File: config.mk
export PLATFORM = ihp-sg13g2
export DESIGN_NAME = array_feeder
export DESIGN_NICKNAME = d
export VERILOG_FILES = /design/src/rtl/array_feeder.sv
export SDC_FILE = /design/constraint.sdc
export NUM_CORES = 1
export LEC_CHECK = 0
export ABC_AREA = 0
export BUFFER_PORTS_ARGS = -buffer_cell sg13g2_buf_4
export CAP_MARGIN = 20
export CORE_ASPECT_RATIO = 0.5
export CORE_MARGIN = 22
export CORE_UTILIZATION = 40
export CTS_BUF_LIST = sg13g2_buf_2
export DETAILED_ROUTE_END_ITERATION = 10
export SYNTH_ARGS = -nofsm -noshare
export SYNTH_HDL_FRONTEND = slang
export SYNTH_SLANG_ARGS = --single-unit
File: constraint.sdc
create_clock -name clk -period 3.6 [get_ports clk]
set_input_delay 0.36 -clock clk [delete_from_list [all_inputs] [get_ports clk]]
set_output_delay 0.36 -clock clk [all_outputs]
set_load 0.05 [all_outputs]
File: src/rtl/array_feeder.sv
// array_feeder: host-side sequencer for processing_array. Buffers the A columns and
// B rows of one job, streams them into the array, drains it, reads the result back
// and hands it to the host through a ready/valid result port.
module array_feeder #(
    parameter int DATA_WIDTH = 8,
    parameter int ACC_WIDTH  = 16,
    parameter int N          = 2,
    parameter int K_MAX      = 16,
    parameter int PIPE_LAT   = 3,
    parameter int READ_LAT   = 1
) (
    input  logic                            clk,
    input  logic                            i_reset,
    input  logic                            i_wr_en,
    input  logic                            i_wr_sel,
    input  logic [$clog2(K_MAX)-1:0]        i_wr_addr,
    input  logic [N*DATA_WIDTH-1:0]         i_wr_data,
    input  logic [$clog2(K_MAX):0]          i_k_len,
    input  logic                            i_start,
    output logic                            o_busy,
    output logic [N*DATA_WIDTH-1:0]         o_a_vector,
    output logic [N*DATA_WIDTH-1:0]         o_b_vector,
    output logic                            o_data_valid,
    output logic                            o_read_en,
    output logic                            o_pa_reset,
    input  logic [N*N*ACC_WIDTH-1:0]        i_c_matrix,
    input  logic                            i_saturate_detect,
    output logic [N*N*ACC_WIDTH-1:0]        o_result,
    output logic                            o_saturate,
    output logic                            o_result_valid,
    input  logic                            i_result_ready
);

    localparam int ADDR_W = $clog2(K_MAX);
    localparam int KLEN_W = ADDR_W + 1;
    localparam int VEC_W  = N * DATA_WIDTH;
    localparam int CNT_W  = 8;

    typedef enum logic [2:0] {
        IDLE,
        CLEAR,
        STREAM,
        DRAIN,
        READ,
        CAPTURE,
        HOLD
    } state_t;

    state_t              state;
    logic [VEC_W-1:0]    a_buf [K_MAX];
    logic [VEC_W-1:0]    b_buf [K_MAX];
    logic [KLEN_W-1:0]   k_len;
    logic [KLEN_W-1:0]   k_idx;
    logic [CNT_W-1:0]    lat_cnt;
    logic                addr_ok;
    logic                start_ok;
    logic                sample_sat;

    // When the buffer depth fills the whole address space every address is legal
    if ((1 << ADDR_W) == K_MAX) begin : g_addr_full
        assign addr_ok = 1'b1;
    end else begin : g_addr_partial
        assign addr_ok = ({1'b0, i_wr_addr} < KLEN_W'(K_MAX));
    end

    assign start_ok   = i_start && (state == IDLE) && (i_k_len != '0) &&
                        (i_k_len <= KLEN_W'(K_MAX));
    assign sample_sat = (state == STREAM) || (state == DRAIN) ||
                        (state == READ)   || (state == CAPTURE);
    assign o_pa_reset = i_reset || (state == CLEAR);
    assign o_busy     = (state != IDLE);

    // Operand buffers only take host writes while idle so a running job sees frozen data
    always_ff @(posedge clk) begin
        if (!i_reset && i_wr_en && (state == IDLE) && addr_ok) begin
            if (i_wr_sel) begin
                b_buf[i_wr_addr] <= i_wr_data;
            end else begin
                a_buf[i_wr_addr] <= i_wr_data;
            end
        end
    end

    // Job sequencer with registered array-side and host-side outputs
    always_ff @(posedge clk) begin
        if (i_reset) begin
            state          <= IDLE;
            k_len          <= '0;
            k_idx          <= '0;
            lat_cnt        <= '0;
            o_a_vector     <= '0;
            o_b_vector     <= '0;
            o_data_valid   <= 1'b0;
            o_read_en      <= 1'b0;
            o_result       <= '0;
            o_saturate     <= 1'b0;
            o_result_valid <= 1'b0;
        end else begin
            if (sample_sat && i_saturate_detect) begin
                o_saturate <= 1'b1;
            end
            case (state)
                IDLE: begin
                    if (start_ok) begin
                        state      <= CLEAR;
                        k_len      <= i_k_len;
                        o_saturate <= 1'b0;
                    end
                end
                CLEAR: begin
                    state        <= STREAM;
                    o_a_vector   <= a_buf[ADDR_W'(0)];
                    o_b_vector   <= b_buf[ADDR_W'(0)];
                    o_data_valid <= 1'b1;
                    k_idx        <= KLEN_W'(1);
                end
                STREAM: begin
                    if (k_idx == k_len) begin
                        state        <= DRAIN;
                        o_a_vector   <= '0;
                        o_b_vector   <= '0;
                        o_data_valid <= 1'b0;
                        lat_cnt      <= '0;
                    end else begin
                        o_a_vector <= a_buf[k_idx[ADDR_W-1:0]];
                        o_b_vector <= b_buf[k_idx[ADDR_W-1:0]];
                        k_idx      <= k_idx + 1'b1;
                    end
                end
                DRAIN: begin
                    if (lat_cnt == CNT_W'(PIPE_LAT - 1)) begin
                        state     <= READ;
                        o_read_en <= 1'b1;
                    end else begin
                        lat_cnt <= lat_cnt + 1'b1;
                    end
                end
                READ: begin
                    state     <= CAPTURE;
                    o_read_en <= 1'b0;
                    lat_cnt   <= '0;
                end
                CAPTURE: begin
                    if (lat_cnt == CNT_W'(READ_LAT - 1)) begin
                        state          <= HOLD;
                        o_result       <= i_c_matrix;
                        o_result_valid <= 1'b1;
                    end else begin
                        lat_cnt <= lat_cnt + 1'b1;
                    end
                end
                HOLD: begin
                    if (i_result_ready) begin
                        state          <= IDLE;
                        o_result_valid <= 1'b0;
                    end
                end
                default: begin
                    state <= IDLE;
                end
            endcase
        end
    end

endmodule

File: ihp-sg13g2_excerpts/config.mk
# From ihp-sg13g2/config.mk (excerpt)
# A value set with ?= is a default, which the design's own settings replace.
export DONT_USE_CELLS += \
sg13g2_lgcp_1 \
sg13g2_sighold \
sg13g2_slgcp_1 \
sg13g2_dfrbp_2
export IO_PLACER_V ?= Metal2
export IO_PLACER_H ?= Metal3
export MIN_ROUTING_LAYER    ?= Metal2
export MAX_ROUTING_LAYER    ?= Metal5
File: ihp-sg13g2_excerpts/tech.lef
# From ihp-sg13g2/lef/sg13g2_tech.lef (excerpt)
LAYER Metal1
  TYPE ROUTING ;
  DIRECTION HORIZONTAL ;
  PITCH 0.42 ;
  WIDTH 0.16 ;
END Metal1
LAYER Metal2
  TYPE ROUTING ;
  DIRECTION VERTICAL ;
  PITCH 0.48 ;
  WIDTH 0.20 ;
END Metal2
LAYER Metal3
  TYPE ROUTING ;
  DIRECTION HORIZONTAL ;
  PITCH 0.42 ;
  WIDTH 0.20 ;
END Metal3
LAYER Metal4
  TYPE ROUTING ;
  DIRECTION VERTICAL ;
  PITCH 0.48 ;
  WIDTH 0.20 ;
END Metal4
LAYER Metal5
  TYPE ROUTING ;
  DIRECTION HORIZONTAL ;
  PITCH 0.42 ;
  WIDTH 0.20 ;
END Metal5
# From ihp-sg13g2/lef/sg13g2_stdcell.lef (excerpt)
SITE CoreSite
  CLASS CORE ;
  SIZE 0.48 BY 3.78 ;
END CoreSite
File: ihp-sg13g2_excerpts/setRC.tcl
# From ihp-sg13g2/setRC.tcl (excerpt)
# kohm/um and pF/um, for estimates until the routed wires are extracted.
set_layer_rc -layer Metal2 -resistance 2.53519E-03 -capacitance 1.69121E-04
set_layer_rc -layer Metal3 -resistance 1.54329E-03 -capacitance 1.82832E-04
set_layer_rc -layer Metal4 -resistance 6.31424E-04 -capacitance 1.66454E-04
set_layer_rc -layer Metal5 -resistance 6.84051E-04 -capacitance 8.57431E-05
set_wire_rc -signal -resistance 2.07259E-03 -capacitance 1.73072E-04
set_wire_rc -clock -resistance 2.48603E-03 -capacitance 1.44812E-04
File: ihp-sg13g2_excerpts/cells.lib
/* An excerpt, not the whole library; the values are those that the flow read. It holds, for a
   selection of cell families, the type with the most total area after synthesis (run 1). It also
   covers part of the worst setup path after layout (run 1). Some of that path's arcs have their
   delay table, with only the index points near the path's slews and loads. Of an arc's conditions,
   only those that set its delay on the path are kept. Further tables are examples, with their first
   few index points only. Other cells, attributes and tables are omitted. */
/* ihp-sg13g2/lib/sg13g2_stdcell_typ_1p20V_25C.lib */
library (sg13g2_stdcell_typ_1p20V_25C) {
  delay_model : table_lookup;
  capacitive_load_unit (1,pf);
  leakage_power_unit : "1pW";
  time_unit : "1ns";
  voltage_unit : "1V";
  nom_temperature : 25;
  nom_voltage : 1.2;
  operating_conditions (sg13g2_stdcell_typ_1p20V_25C) {
    process : 1;
    temperature : 25;
    voltage : 1.2;
  }
  lu_table_template (TIMING_DELAY_7x7ds1) {
    variable_1 : input_net_transition;
    variable_2 : total_output_net_capacitance;
  }
  power_lut_template (passive_POWER_7x1ds1) {
    variable_1 : input_transition_time;
  }
  cell (sg13g2_a221oi_1) {
    area : 14.5152;
    cell_leakage_power : 157.856;
    pin (Y) {
      direction : "output";
      function : "!((A1*A2)+(B1*B2)+C1)";
    }
    pin (A1) {
      direction : "input";
      capacitance : 0.00296655;
    }
    pin (A2) {
      direction : "input";
      capacitance : 0.00300247;
    }
    pin (B1) {
      direction : "input";
      capacitance : 0.00292453;
    }
    pin (B2) {
      direction : "input";
      capacitance : 0.00302059;
    }
    pin (C1) {
      direction : "input";
      capacitance : 0.0028559;
    }
  }
  cell (sg13g2_buf_1) {
    area : 7.2576;
    cell_leakage_power : 110.317;
    pin (X) {
      direction : "output";
      function : "A";
    }
    pin (A) {
      direction : "input";
      capacitance : 0.00226339;
    }
  }
  cell (sg13g2_dfrbpq_1) {
    area : 48.9888;
    cell_leakage_power : 510.516;
    pin (Q) {
      direction : "output";
      function : "IQ";
      timing () {
        related_pin : "CLK";
        timing_sense : non_unate;
        timing_type : rising_edge;
        cell_fall (TIMING_DELAY_7x7ds1) {
          index_1 ("0.0186, 0.0966");
          index_2 ("0.001, 0.0234");
          values ( \
            "0.154285, 0.209118", \
            "0.191894, 0.246853" \
          );
        }
      }
    }
    pin (CLK) {
      direction : "input";
      capacitance : 0.00276968;
      internal_power () {
        rise_power (passive_POWER_7x1ds1) {
          index_1 ("0.0186, 0.0966, 0.174");
          values ( \
            "0.0110468, 0.0106605, 0.0106869" \
          );
        }
      }
    }
    pin (D) {
      direction : "input";
      capacitance : 0.00141962;
    }
    pin (RESET_B) {
      direction : "input";
      capacitance : 0.00508666;
    }
    ff (IQ,IQN) {
      clear : "RESET_B'";
      clocked_on : "CLK";
      next_state : "D";
    }
  }
  cell (sg13g2_dlygate4sd3_1) {
    area : 16.3296;
    pin (X) {
      direction : "output";
      function : "A";
      timing () {
        related_pin : "A";
        timing_sense : positive_unate;
        timing_type : combinational;
        cell_rise (TIMING_DELAY_7x7ds1) {
          index_1 ("0.0966, 0.174");
          index_2 ("0.001, 0.0234");
          values ( \
            "0.385669, 0.463611", \
            "0.415674, 0.493533" \
          );
        }
      }
    }
    pin (A) {
      direction : "input";
      capacitance : 0.00150175;
    }
  }
  cell (sg13g2_mux2_1) {
    area : 18.144;
    cell_leakage_power : 246.339;
    pin (X) {
      direction : "output";
      function : "(!S*A0)+(S*A1)";
      timing () {
        related_pin : "S";
        timing_sense : negative_unate;
        timing_type : combinational;
        when : "(A0 * !A1)";
        cell_fall (TIMING_DELAY_7x7ds1) {
          index_1 ("0.0966, 0.174");
          index_2 ("0.001, 0.0234");
          values ( \
            "0.171992, 0.237997", \
            "0.193266, 0.259153" \
          );
        }
      }
    }
    pin (A0) {
      direction : "input";
      capacitance : 0.00278055;
    }
    pin (A1) {
      direction : "input";
      capacitance : 0.00288461;
    }
    pin (S) {
      direction : "input";
      capacitance : 0.00505031;
    }
  }
  cell (sg13g2_nand2_1) {
    area : 7.2576;
    cell_leakage_power : 81.2456;
    pin (Y) {
      direction : "output";
      function : "!(A*B)";
    }
    pin (A) {
      direction : "input";
      capacitance : 0.00288593;
    }
    pin (B) {
      direction : "input";
      capacitance : 0.00297812;
    }
  }
  cell (sg13g2_nand3_1) {
    area : 9.072;
    pin (Y) {
      direction : "output";
      function : "!(A*B*C)";
      timing () {
        related_pin : "C";
        timing_sense : negative_unate;
        timing_type : combinational;
        cell_fall (TIMING_DELAY_7x7ds1) {
          index_1 ("0.174, 0.3294, 0.6408, 1.263");
          index_2 ("0.039, 0.0648, 0.108");
          values ( \
            "0.344842, 0.499122, 0.756678", \
            "0.395541, 0.55316, 0.811579", \
            "0.482429, 0.65214, 0.919915", \
            "0.621321, 0.817591, 1.11162" \
          );
        }
      }
    }
    pin (A) {
      direction : "input";
      capacitance : 0.00287977;
    }
    pin (B) {
      direction : "input";
      capacitance : 0.00300949;
    }
    pin (C) {
      direction : "input";
      capacitance : 0.00297917;
    }
  }
  cell (sg13g2_nor3_2) {
    area : 16.3296;
    pin (Y) {
      direction : "output";
      function : "!(A+B+C)";
      timing () {
        related_pin : "C";
        timing_sense : negative_unate;
        timing_type : combinational;
        cell_rise (TIMING_DELAY_7x7ds1) {
          index_1 ("0.3294, 0.6408");
          index_2 ("0.001, 0.0468");
          values ( \
            "0.103388, 0.372808", \
            "0.131708, 0.469908" \
          );
        }
      }
    }
    pin (A) {
      direction : "input";
      capacitance : 0.00575969;
    }
    pin (B) {
      direction : "input";
      capacitance : 0.0057518;
    }
    pin (C) {
      direction : "input";
      capacitance : 0.00557185;
    }
  }
  cell (sg13g2_or2_1) {
    area : 9.072;
    pin (X) {
      direction : "output";
      function : "(A+B)";
      timing () {
        related_pin : "A";
        timing_sense : positive_unate;
        timing_type : combinational;
        cell_fall (TIMING_DELAY_7x7ds1) {
          index_1 ("0.0186, 0.0966");
          index_2 ("0.001, 0.0234");
          values ( \
            "0.0927283, 0.157376", \
            "0.122088, 0.187558" \
          );
        }
      }
    }
    pin (A) {
      direction : "input";
      capacitance : 0.00246875;
    }
    pin (B) {
      direction : "input";
      capacitance : 0.00229712;
    }
  }
}
-- Yosys cells after proc, flatten, opt, wreduce, memory -nomap -nowiden
Memories as Yosys holds them, arrays and structs flattened. A register that Yosys moved wholly into a read port is not among the register bits.
Index checks and enable logic that the tools add are counted.
- logic and storage cells: 95
- memories kept: 2
- output and inout port bits: 102
- memory bits (writable): 512
- register bits after elaboration: 121
- input bits: 96
- $lt $le $gt $ge: 1
- add/subtract/negate cells: 2
- mux-type cells: 36
- eq/ne operators: 16
- reduce and logical (&&, ||, !) cells: 27
- memories (name ; words ; width ; rd ports ; clocked after memory_dff ; wr ports ; line ; source):
    a_buf ; 16 ; 16 ; 2 ; 1 ; 1 ; 50 ; logic [VEC_W-1:0] a_buf [K_MAX];
    b_buf ; 16 ; 16 ; 2 ; 1 ; 1 ; 51 ; logic [VEC_W-1:0] b_buf [K_MAX];
- operators by type and width (cell ; count):
    one-hot mux 16 bit (2 select lines) ; 2
    two-way mux 16 bit ; 2
    one-hot mux 8 bit (4 select lines) ; 1
    two-way mux 8 bit ; 3
    one-hot mux 3 bit (7 select lines) ; 1
    two-way mux 4 bit ; 4
    two-way mux 3 bit ; 5
    two-way mux 1 bit ; 13
    != test 2 bit (second input constant) ; 5
    one-hot mux 5 bit (2 select lines) ; 1
    AND reduction 2 bit ; 5
    == test 3 bit (second input constant) ; 3
    adder 8 x 1 -> 8 bit (second input constant) ; 1
    == test 8 x 2 -> 1 bit (second input constant) ; 1
    logical NOT 8 bit ; 1
    == test 3 x 2 -> 1 bit (second input constant) ; 2
    logical AND 1 bit ; 6
    != test 2 x 1 -> 1 bit (second input constant) ; 3
    one-hot mux 1 bit (2 select lines) ; 3
    nonzero test 2 bit ; 3
    adder 5 x 1 -> 5 bit (second input constant) ; 1
    == test 5 bit ; 1
    less-or-equal comparator 5 bit (second input constant) ; 1
    two-way mux 5 bit ; 1
    other kinds (10) ; 13

-- Logic depth before layout (Yosys ltp)
Gate-level depths: netlist (run 1).
- depth after elaboration: 8
- gate-level depth with buffers: 10
- gate-level depth less buffers: 5

-- Least setup slack after synthesis (run 1)
Ideal clock, no wire load.
- path kind: input-to-reg
- start point: input port i_reset
- end point: memory b_buf[3][10] in the netlist's numbering
- setup time: 0.122 ns
- path slack: 2.096 ns
- arrival time: 1.381 ns
- stages on the path: 8
- path buffers: 4
- data required time: 3.478 ns
- path through: buf_1 nor4_2 and2_1 buf_8 nor2b_2 buf_8 buf_16 mux2_1
- word-level cells in the longest chain between the ends: 5
- RTL lines (item ; line ; source):
    start, declared ; 13 ; input logic i_reset,
    logical NOT 1 bit ; 75 ; if (!i_reset && i_wr_en && (state == IDLE) && addr_ok) begin
    logical AND 1 bit (2 in series) ; 75 ;
    two-way mux 1 bit ; 75 ;
    two-way mux 1 bit (not written as such) ; 77 ; b_buf[i_wr_addr] <= i_wr_data;
    end, declared ; 51 ;
No other way between the ends.

-- Worst setup path in the final report (run 1)
- start point: register state[2]
- end point: memory b_buf[12][7] in the netlist's numbering
- word-level cells in the longest chain between the ends: 4
- RTL lines (item ; line ; source):
    start, declared ; 49 ; state_t state;
    start signal, assigned ; 87 ; state <= IDLE;
    start signal, assigned ; 105 ; state <= CLEAR;
    start signal, assigned ; 111 ; state <= STREAM;
    logical NOT 3 bit ; 75 ;
    logical AND 1 bit ; 75 ;
    two-way mux 1 bit ; 75 ;
    two-way mux 1 bit (not written as such) ; 77 ;
No other way between the ends.

-- The excerpt's cells in the synthesized netlist (run 1)
- cells by type (cell ; count ; area of all instances (µm²)):
    dfrbpq_1 ; 637 ; 31205.9
    mux2_1 ; 549 ; 9961.1
    buf_1 ; 160 ; 1161.2
    nand2_1 ; 160 ; 1161.2
    a221oi_1 ; 72 ; 1045.1
    or2_1 ; 35 ; 317.5
    nand3_1 ; 15 ; 136.1
    nor3_2 ; 1 ; 16.3
    types not in the excerpt (29) ; 707 ; 9707.0
    all cells ; 2336 ; 54711.3

-- Worst setup path after layout (run 1), arc by arc
With extracted wires. A load is pins plus wire; the timer also models wire resistance, so a delay can differ from the table's value at that load.
- path kind: reg-to-reg
- launch clock arrival: 0.6250 ns
- arc by arc (cell ; pins ; edge in and out ; wire delay to the input (ns) ; input slew (ns) ; fanout ; output load (pF) ; cell delay (ns) ; output arrival (ns)):
    dfrbpq_1 ; CLK -> Q ; rise -> fall ; 0.0000 ; 0.0578 ; 5 ; 0.0185 ; 0.2160 ; 0.8410
    or2_1 ; A -> X ; fall -> fall ; 0.0002 ; 0.0645 ; 4 ; 0.0221 ; 0.1710 ; 1.0122
    nor4_2 ; C -> Y ; fall -> rise ; 0.0004 ; 0.0851 ; 6 ; 0.0694 ; 0.5196 ; 1.5321
    nand3_1 ; C -> Y ; rise -> fall ; 0.0062 ; 0.6185 ; 4 ; 0.0398 ; 0.4808 ; 2.0191
    nor3_2 ; C -> Y ; fall -> rise ; 0.0015 ; 0.3881 ; 3 ; 0.0134 ; 0.1849 ; 2.2055
    dlygate4sd3_1 ; A -> X ; rise -> rise ; 0.0001 ; 0.1621 ; 3 ; 0.0204 ; 0.4785 ; 2.6842
    mux2_1 ; S -> X ; rise -> fall ; 0.0002 ; 0.1012 ; 1 ; 0.0024 ; 0.1775 ; 2.8619
- arrival time: 2.8619 ns
- data required time: 4.1160 ns
- path slack: 1.2542 ns

==> flow_summary.yaml, run 1 <==
status:
  outcome: "finished, violations left"
  violations: "max-fanout violations"
grt:
  grt_pass1_vias: 21600
  antenna_found_initial: 1
  grt_pass1_wl_mm: 158
  grt_max_degree: 17
  grt-ovfl-total: 0
  grtUsageTotal_pct: 7.63
logic_synthesis:
  synthCells: 2336
  synth_cell_types: 37
  seq_area_frac_synth_pct: 57.0
  synth_flop_cell: "dfrbpq_1"
  synth_top_area_share_pct: 57.0
  synth.largest_area_cell: "dfrbpq_1"
  synth.top_cells.by_area: "dfrbpq_1, mux2_1, mux4_1"
  avgSynthCellArea_um2: 23.4
  ys_warn_count: 1
  syn_area_um2: 54700
  ys_ff_latch: 637
detailed_routing:
  route.detailed.drc: 0
  vias: 19900
  first_iter_violations: 1003
  wl_metal4_mm: 1.43
  metal2_length_mm: 53.9
  totalWireLength_mm: 104
  detail_route.wl_per_cell_um: 29.5
  postRouteAntennaNets: 0
  dr.pass1.iters: 5
  via_per_inst: 5.61
  highest_layer: "Metal5"
  metal3_length_mm: 49.0
clock_tree:
  clkTransAtPathRegs_ns: 0.06
  clock_latency_ns: 0.65
  cts_resized: 0
  cts_sinks: 637
  ctsHtreeMaxLevel: 5
  clock-root-buffer: "buf_2"
  cts_tree: "built"
  clockBufferDepth: 4
  cts_made_buffers: 190
power_and_ir_drop:
  leakage_nw: 4800
  vdd_drop_max_mv: 7.28
  internal_power_mw: 14.7
  p_clk_share_pct: 16.0
  seqPwrFrac_pct: 63.1
  power_density_nw_per_um2: 287
  switching_power_mw: 4.06
  power_frac_comb_pct: 20.9
  p_sw_share_pct: 21.6
layout:
  area_growth_pct: 19.3
  utilization_pct: 47.9
  layout.nets: 3558
  final_cell_mix: "dfrbpq_1, tiehi, mux2_1, buf_1, buf_2"
  antenna_cells: 0
  layout-drive-gt1-share_pct: 12.0
timing:
  fmaxAchievable_ghz: 0.426
  fin_tns_setup_ns: 0
  setup_viol_count_final: 0
  drv_slew: 0
  drv_fanout: 1
  period_share_pct: 65.2
  hold_viol: 0
  fin_skew_ns: 0.0406
  fin_crit_ns: 2.35
  maxSlewHeadroom_pct: 72.0
  tightest_slew_ns: 0.702
  rsz0062_at_grt: "false"
hold_path:
  hold_class: "input pin to flop"
die:
  die_y_um: 306
  die-area_um2: 173000
  pin_count: 198
  taps: 0
  die_w_um: 567
  start_util_pct: 40.1
  row_count: 69
  core_area_um2: 136000
worst_setup_path:
  worstPathRequired_ns: 4.12
  path_max_fanout: 6
  critPathLaunchType: "flop"
  worstSetupEndpointType: "flop"
  crit_arrival_ns: 2.86
  critPathKind: "flop to flop"
flow_run:
  maxCapViolCount: 0
placement:
  dp_hpwl_mm: 77.1
  port_buffers: 197
  place.gp.congestion: 0.518
cell usage after synthesis, types with 2 or more instances:
| library cell | n |
|---|---|
| buf_8 | 19 |
| a22oi_1 | 2 |
| inv_1 | 43 |
| buf_1 | 160 |
| xnor2_1 | 7 |
| nor4_1 | 9 |
| buf_2 | 57 |
| a221oi_1 | 72 |
| buf_16 | 2 |
| buf_4 | 36 |
| nand4_1 | 4 |
| nor3_1 | 39 |
| nand2_2 | 5 |
| or4_1 | 3 |
| nand3_1 | 15 |
| o21ai_1 | 109 |
| dfrbpq_1 | 637 |
| and2_1 | 13 |
| nor2b_1 | 9 |
| nor4_2 | 3 |
| nand2_1 | 160 |
| mux4_1 | 96 |
| or2_1 | 35 |
| nor2_2 | 3 |
| mux2_1 | 549 |
| a21oi_1 | 114 |
| and3_1 | 5 |
| nor2_1 | 46 |
| a21o_1 | 8 |
| nand2b_1 | 69 |
critical path: stages, from the launching register on:
cell           delay [ns]
dfrbpq_1             0.22
or2_1                0.17
nor4_2               0.52
nand3_1              0.48
nor3_2               0.18
dlygate4sd3_1        0.48
mux2_1               0.18
stage by stage:
step | setup slack (ns) | power, mW | hold WS [ns] | cells | cell area [um2]
floorplan | 2.10 | 14.9 | 0.291 | 2972 | 59300
global route | 1.09 | 19.5 | 0.0187 | 3540 | 65300
CTS | 1.32 | 18.8 | 0.0144 | 3534 | 65200
detailed placement | 1.19 | 15.9 | 0.284 | 3175 | 61500
global placement | 1.18 | 15.8 | 0.281 | 3175 | 61500
finish | 1.25 | 18.8 | 0.152 | 3540 | 65300
power by group through the flow:
stage / clock network [mW] / logic, mW / registers (mW)
after CTS: 3.04 / 3.92 / 11.8
after floorplan: 0 / 2.94 / 11.9
after global routing: 3.37 / 4.24 / 11.9
after global placement: 0 / 3.80 / 12.0
after detailed placement: 0 / 3.84 / 12.0
final: 3.01 / 3.91 / 11.8
layout make-up:
| cell class | count | area, um2 |
|---|---|---|
| Fill cell | 7613 | 71100 |
| Sequential cell | 637 | 31200 |
| Multi-Input combinational cell | 1381 | 20500 |
| Timing Repair Buffer | 572 | 6450 |
| Tie cell | 637 | 4620 |
| Clock buffer | 203 | 1840 |
| Clock inverter | 67 | 386 |
| Inverter | 43 | 234 |
sequential cells by signal (all words and copies together), names as in the netlist, named ones only:
register	count
a_buf	256
b_buf	256
k_idx	5
k_len	5
lat_cnt	8
o_a_vector	16
o_b_vector	16
o_data_valid	1
o_read_en	1
o_result	64
o_result_valid	1
o_saturate	1
state	3
path summary, 6_finish.rpt:
check                               to  slack (ns)                       from  cells after the start
max reg2reg     b_buf[12][7]$_DFFE_PP_        1.25      state[2]$_SDFFE_PP0P_                      6
min reg2reg  o_result[36]$_SDFFE_PP0P_        0.31  o_result[36]$_SDFFE_PP0P_                      2
max             b_buf[12][7]$_DFFE_PP_        1.25      state[2]$_SDFFE_PP0P_                      6
min              b_buf[1][5]$_DFFE_PP_        0.15               i_wr_addr[1]                      4
per-layer routing:
metal   global-route usage, %  up-vias
Metal5                      0        -
Metal4                 0.0456        2
Metal3                   13.1      249
Metal2                   17.8     9066
Metal1                      -    10600
logic make-up after synthesis:
group | share of synthesized area (%)
multiplexers | 24.9
flip-flops | 57.0
AND/OR/NAND/NOR | 6.58
buffers and inverters | 5.44
AO/OA/AOI/OAI | 5.83
XOR/XNOR | 0.212
other | 0.0133
repair_timing:
item / CTS / global route
setup buffers: 0 / 0
endpoints found under the hold margin: 141 / 8
hold buffers: 89 / 6
Power figures use the tool's default switching activity.
==> run 2, diff against run 1 <==
==> constraint.sdc (replaced) <==
create_clock -name clk -period 1.9 [get_ports clk]
set_input_delay 0.19 -clock clk [delete_from_list [all_inputs] [get_ports clk]]
set_output_delay 0.19 -clock clk [all_outputs]
set_load 0.05 [all_outputs]
==> run 2 against run 1 <==
Net effect: the run still ends with max-fanout violations unresolved; die area is the same; core utilization grew 1.6 points; sequential share of layout area fell by 1.6 points; routed wire length is 6.6% higher; first-iteration DRC count rose by 5.1%; design area up 3.4%; clock skew grew 0.0085 ns; sequential power grew 90%; non-clock buffer count rose by 122; sequential cell count did not move; critical path depth increased by 3; count of clock-buffer cells in the layout unchanged.
==> flow_summary.yaml, run 2 (synthesized netlist as in run 1, its figures left out) <==
status:
  outcome: "finished, violations left"
  violations: "max-fanout violations"
timing:
  setup_slack_ns: 0.105
  drv_fanout: 1
  fin_tns_setup_ns: 0
  maxSlewHeadroom_pct: 82.7
  drv_slew: 0
  fin_crit_ns: 1.79
  fmaxAchievable_ghz: 0.557
  period_share_pct: 94.5
  hold_viol: 0
  rsz0062_at_grt: "true"
  setup_viol_count_final: 0
  tightest_slew_ns: 0.435
  fin_skew_ns: 0.0491
  timing.hold.ws_ns: 0.100
placement:
  place.gp.congestion: 0.520
  dp_slack_ns: -0.00832
  dp_hpwl_mm: 79.4
  port_buffers: 197
grt:
  grt_max_degree: 17
  antenna_found_initial: 1
  grtUsageTotal_pct: 7.89
  grt-ovfl-total: 0
  grt_pass1_vias: 21900
  grt_pass1_wl_mm: 162
die:
  taps: 0
  die-area_um2: 173000
  die_w_um: 567
  die_y_um: 306
  pin_count: 198
  row_count: 69
  start_util_pct: 40.1
  core_area_um2: 136000
layout:
  reg_top3: "a_buf (256), b_buf (256), o_result (64)"
  layout-drive-gt1-share_pct: 14.4
  final_cell_mix: "dfrbpq_1, tiehi, mux2_1, buf_2, buf_1"
  area_growth_pct: 23.4
  layout.nets: 3680
  antenna_cells: 0
  nFillCells: 7419
detailed_routing:
  first_iter_violations: 1054
  dr.pass1.iters: 5
  via_per_inst: 5.67
  detail_route.wl_per_cell_um: 30.4
  route.detailed.drc: 0
  postRouteAntennaNets: 0
  totalWireLength_mm: 111
  vias: 20800
clock_tree:
  cts_made_buffers: 190
  ctsHtreeMaxLevel: 5
  clockBufferDepth: 4
  clock-root-buffer: "buf_2"
  clock_latency_ns: 0.68
  cts_tree: "built"
  cts_sinks: 637
  clkTransAtPathRegs_ns: 0.06
worst_setup_path:
  worstPathRequired_ns: 2.42
  r2r-start: "state[2]$_SDFFE_PP0P_"
  worstSetupEndpointType: "flop"
  critPathKind: "input pin to flop"
  r2r_slack_ns: 0.11
  timing.rr.end: "b_buf[5][11]$_DFFE_PP_"
  path_max_fanout: 8
  critPathLaunchType: "input pin"
  ff2ff_path_depth: 7
  crit_arrival_ns: 2.31
power_and_ir_drop:
  vdd_drop_max_mv: 13.3
  power_density_nw_per_um2: 532
  leakage_nw: 4720
flow_run:
  maxCapViolCount: 0
hold_path:
  hold_depth: 7
  holdCritStartpoint: "i_wr_sel"
  min_to: "b_buf[6][5]$_DFFE_PP_"
  hold_class: "input pin to flop"
run 2: where the power goes:
| group | total (mW) | internal (mW) | switching [mW] |
|---|---|---|---|
| Clock | 5.71 | 2.22 | 3.49 |
| Sequential | 22.4 | 21.5 | 0.927 |
| Combinational | 7.74 | 4.39 | 3.35 |
run 2: critical path, cell delays in order:
cell           delay (ns)
dlygate4sd3_1        0.36
dlygate4sd3_1        0.39
buf_4                0.10
nor4_2               0.32
buf_4                0.22
nand2_2              0.08
nor2_1               0.22
buf_2                0.24
mux2_1               0.20
run 2: timing repair:
item                                    CTS  global route
setup buffers                             1             0
gates resized for setup                   1            28
endpoints found under the hold margin   408            74
endpoints found under the setup margin    2           100
pin swaps                                 0             1
hold buffers                             97            70
run 2: final cells by class:
class / count / area (um2) / share of cell area (%)
sequential: 637 / 31200 / 46.2
multi-input combinational: 1381 / 20500 / 30.4
timing repair buffer: 694 / 8670 / 12.9
tie: 637 / 4620 / 6.85
clock buffer: 203 / 1840 / 2.73
clock inverter: 67 / 377 / 0.559
inverter: 43 / 234 / 0.347
run 2: metal layers:
| metal | GRT usage, % | wire length, um | part of all wire, % | vias up |
|---|---|---|---|---|
| Metal5 | 0.0369 | 221 | 0.20 | - |
| Metal3 | 13.5 | 50600 | 46 | 362 |
| Metal4 | 0.0288 | 2130 | 1.9 | 14 |
| Metal1 | - | - | - | 10800 |
| Metal2 | 18.5 | 58200 | 52 | 9578 |
run 2: per-stage QoR:
step / instance area (um2) / power [mW] / utilization, % / instances
after global placement: 62400 / 30.1 / 45.8 / 3224
after CTS: 66200 / 35.8 / 48.6 / 3592
after detailed placement: 62400 / 30.2 / 45.8 / 3224
after floorplan: 59300 / 28.2 / - / 2972
after global routing: 67500 / 37.3 / 49.5 / 3662
final: 67500 / 35.9 / 49.5 / 3662
run 2: how the worst max path moves through the flow:
stage	startpoint	endpoint	slack [ns]	cells after the start
after detailed placement	state[2]$_SDFFE_PP0P_	b_buf[14][15]$_DFFE_PP_	-0.008	8
final	i_reset	b_buf[5][11]$_DFFE_PP_	0.11	9
after global placement	state[2]$_SDFFE_PP0P_	b_buf[13][4]$_DFFE_PP_	0.009	8
after floorplan	state[0]$_SDFFE_PP0P_	b_buf[3][10]$_DFFE_PP_	0.46	10
after CTS	state[2]$_SDFFE_PP0P_	b_buf[3][9]$_DFFE_PP_	0.008	7
after global routing	state[2]$_SDFFE_PP0P_	b_buf[13][13]$_DFFE_PP_	-0.02	8
==> run 3, diff against run 2 <==
--- a/config.mk
+++ b/config.mk
@@ -5,7 +5,7 @@
 export SDC_FILE = /design/constraint.sdc
 export NUM_CORES = 1
 export LEC_CHECK = 0
-export ABC_AREA = 0
+export ABC_AREA = 1
 export BUFFER_PORTS_ARGS = -buffer_cell sg13g2_buf_4
 export CAP_MARGIN = 20
 export CORE_ASPECT_RATIO = 0.5
==> run 3 against run 2 <==
Net effect: the run still ends with max-fanout violations unresolved; routed wire length rose by 18%; sequential power barely moved; synthesized area grew 3.8%; worst setup slack better by 0.031 ns; die area grew 3.4%; sequential cell count did not move; clock power fell by 0.7%; register-to-register slack improved by 0.03 ns; critical path type is now flop to flop; largest power group unchanged.
==> flow_summary.yaml, run 3 <==
status:
  outcome: "finished, violations left"
  violations: "max-fanout violations"
die:
  core_area_um2: 141000
  die_w_um: 577
  start_util_pct: 40.3
  die-area_um2: 179000
  die_y_um: 310
  row_count: 70
  taps: 0
  pin_count: 198
timing:
  fmaxAchievable_ghz: 0.567
  tightest_slew_ns: 0.475
  fin_crit_ns: 1.76
  period_share_pct: 92.9
  rsz0062_at_grt: "true"
  hold_viol: 0
  drv_slew: 0
  setup_viol_count_final: 0
  fin_skew_ns: 0.0601
  setup_slack_ns: 0.136
  drv_fanout: 1
  maxSlewHeadroom_pct: 81.1
worst_setup_path:
  max_stage_delay_ns: 0.35
  critPathLaunchType: "flop"
  worstPathCellList: "buf_2, buf_2, buf_1, a21oi_1, o21ai_1, nand3_1, nand3_1, nand3_1, a21oi_1"
  r2r_slack_ns: 0.14
  path_max_fanout: 8
  worstSetupEndpointType: "flop"
  critPathTopFamily: "simple AND/OR/NAND/NOR gates"
  crit_arrival_ns: 2.27
  worstPathRequired_ns: 2.41
  critPathKind: "flop to flop"
  path_buf_inv: 3
  cp_slowest_cell: "dfrbpq_1"
  path_common_cell: "nand3_1"
clock_tree:
  ctsHtreeMaxLevel: 5
  clkTransAtPathRegs_ns: 0.07
  clock_latency_ns: 0.69
  cts_sinks: 637
  cts_made_buffers: 191
  clock-root-buffer: "buf_2"
  cts_tree: "built"
  clockBufferDepth: 4
detailed_routing:
  route.detailed.drc: 0
  vias: 27700
  via_per_inst: 5.59
  metal3_length_mm: 60.4
  detail_route.wl_per_cell_um: 26.6
  totalWireLength_mm: 132
  first_iter_violations: 1426
  postRouteAntennaNets: 0
  wl_metal4_mm: 4.03
  dr.pass1.iters: 5
  metal2_length_mm: 66.6
grt:
  grt_pass1_wl_mm: 195
  antenna_found_initial: 1
  grt-ovfl-total: 0
  grt_util_metal2_pct: 21.1
  grt_max_degree: 17
  metal3_usage_pct: 15.7
  grt_pass1_vias: 27500
  grtUsagemetal4_pct: 0.0899
  grtUsageTotal_pct: 9.12
  grt_busiest_layer: "Metal2"
logic_synthesis:
  avgSynthCellArea_um2: 16.0
  synth_flop_cell: "dfrbpq_1"
  syn_area_um2: 56800
  synth.largest_area_cell: "dfrbpq_1"
  ys_ff_latch: 637
  seq_area_frac_synth_pct: 54.9
  synth_cell_types: 32
  synth_top_area_share_pct: 54.9
  ys_top_cells_by_count: "nand2_1, o21ai_1, dfrbpq_1, nand3_1, a21oi_1"
  ys_warn_count: 1
  synth_most_common_cell: "nand2_1"
  synthCells: 3539
  synth.top_cells.by_area: "dfrbpq_1, o21ai_1, nand2_1"
power_and_ir_drop:
  p_total_mw: 36.0
  power_density_nw_per_um2: 526
  leakage_nw: 4850
  vdd_drop_max_mv: 18.5
layout:
  layout-drive-gt1-share_pct: 11.4
  fin_area_um2: 68300
  final_common_cell: "nand2_1"
  final_cell_mix: "nand2_1, o21ai_1, tiehi, dfrbpq_1, buf_1"
  utilization_pct: 48.5
  antenna_cells: 0
  nFillCells: 8273
  area_growth_pct: 20.3
  reg_top3: "a_buf (256), b_buf (256), o_result (64)"
  layout.nets: 4973
flow_run:
  maxCapViolCount: 0
placement:
  dp_slack_ns: 0.0977
  dpl_cell_area_um2: 63900
  dp_hpwl_mm: 98.9
  place.gp.congestion: 0.505
  port_buffers: 197
hold_path:
  holdCritStartpoint: "i_c_matrix[27]"
  hold_class: "input pin to flop"
[run 3: cell count changes in the layout (fill, tap and decap cells not counted), moves of 72 or more]
cell	delta
buf_1	+208
nand3_1	+351
nand2_1	+651
mux4_1	-96
o21ai_1	+669
a21oi_1	+133
a221oi_1	-72
inv_1	+174
mux2_1	-549
[run 3: logic make-up after synthesis]
family	share of synthesized area [%]
DFF	54.9
AOI/OAI and AO/OA	16.4
buffers and inverters	10.4
and+or+nand+nor	18.0
other	0.0128
xor gates and xnor gates	0.230
[run 3: repair_timing]
action	in CTS	in global routing
gates resized for setup	3	13
setup buffers	2	0
endpoints found under the hold margin	197	38
hold buffers	102	33
pin swaps	1	1
endpoints found under the setup margin	1	36
[run 3: final timing paths]
kind,endpoint,cells after the start
worst max register to register,o_a_vector[4]$_SDFFE_PP0P_,9
worst min register to register,a_buf[8][3]$_DFFE_PP_,2
worst min-delay path,o_result[27]$_SDFFE_PP0P_,4
worst max-delay path,o_a_vector[4]$_SDFFE_PP0P_,9
[run 3: report_power, final]
| group | internal (mW) | switching [mW] |
|---|---|---|
| registers | 21.6 | 1.03 |
| logic | 2.84 | 4.77 |
| clock network | 2.22 | 3.45 |
[run 3: worst register-to-register path, stage delays in order (launching register included)]
cell and delay [ns]:
dfrbpq_1 0.35, buf_2 0.17, buf_2 0.13, buf_1 0.18
a21oi_1 0.07, o21ai_1 0.08, nand3_1 0.20, nand3_1 0.18
nand3_1 0.14, a21oi_1 0.14
[run 3: final cells by class]
| type | instances | area [um2] | share of cell area [%] |
|---|---|---|---|
| Sequential cell | 637 | 31200 | 45.7 |
| Multi-Input combinational cell | 2319 | 19700 | 28.9 |
| Timing Repair Buffer | 854 | 9280 | 13.6 |
| Tie cell | 637 | 4620 | 6.76 |
| Clock buffer | 205 | 1860 | 2.72 |
| Inverter | 237 | 1330 | 1.95 |
| Clock inverter | 57 | 318 | 0.465 |
[run 3: per-stage QoR]
| stage | TNS (ns) | hold slack [ns] | std cells |
|---|---|---|---|
| 2_1_floorplan | 0 | 0.267 | 4175 |
| 3_3_place_gp | 0 | 0.277 | 4547 |
| 3_5_place_dp | 0 | 0.281 | 4547 |
| 4_1_cts | 0 | 0.00945 | 4913 |
| 5_1_grt | -0.0436 | 0.000459 | 4946 |
| 6_report | 0 | 0.148 | 4946 |
[run 3: metal layers]
layer | part of all wire, % | vias to the layer above
Metal5 | 0.46 | -
Metal4 | 3.1 | 25
Metal3 | 46 | 671
Metal2 | 51 | 12700
Metal1 | - | 14300
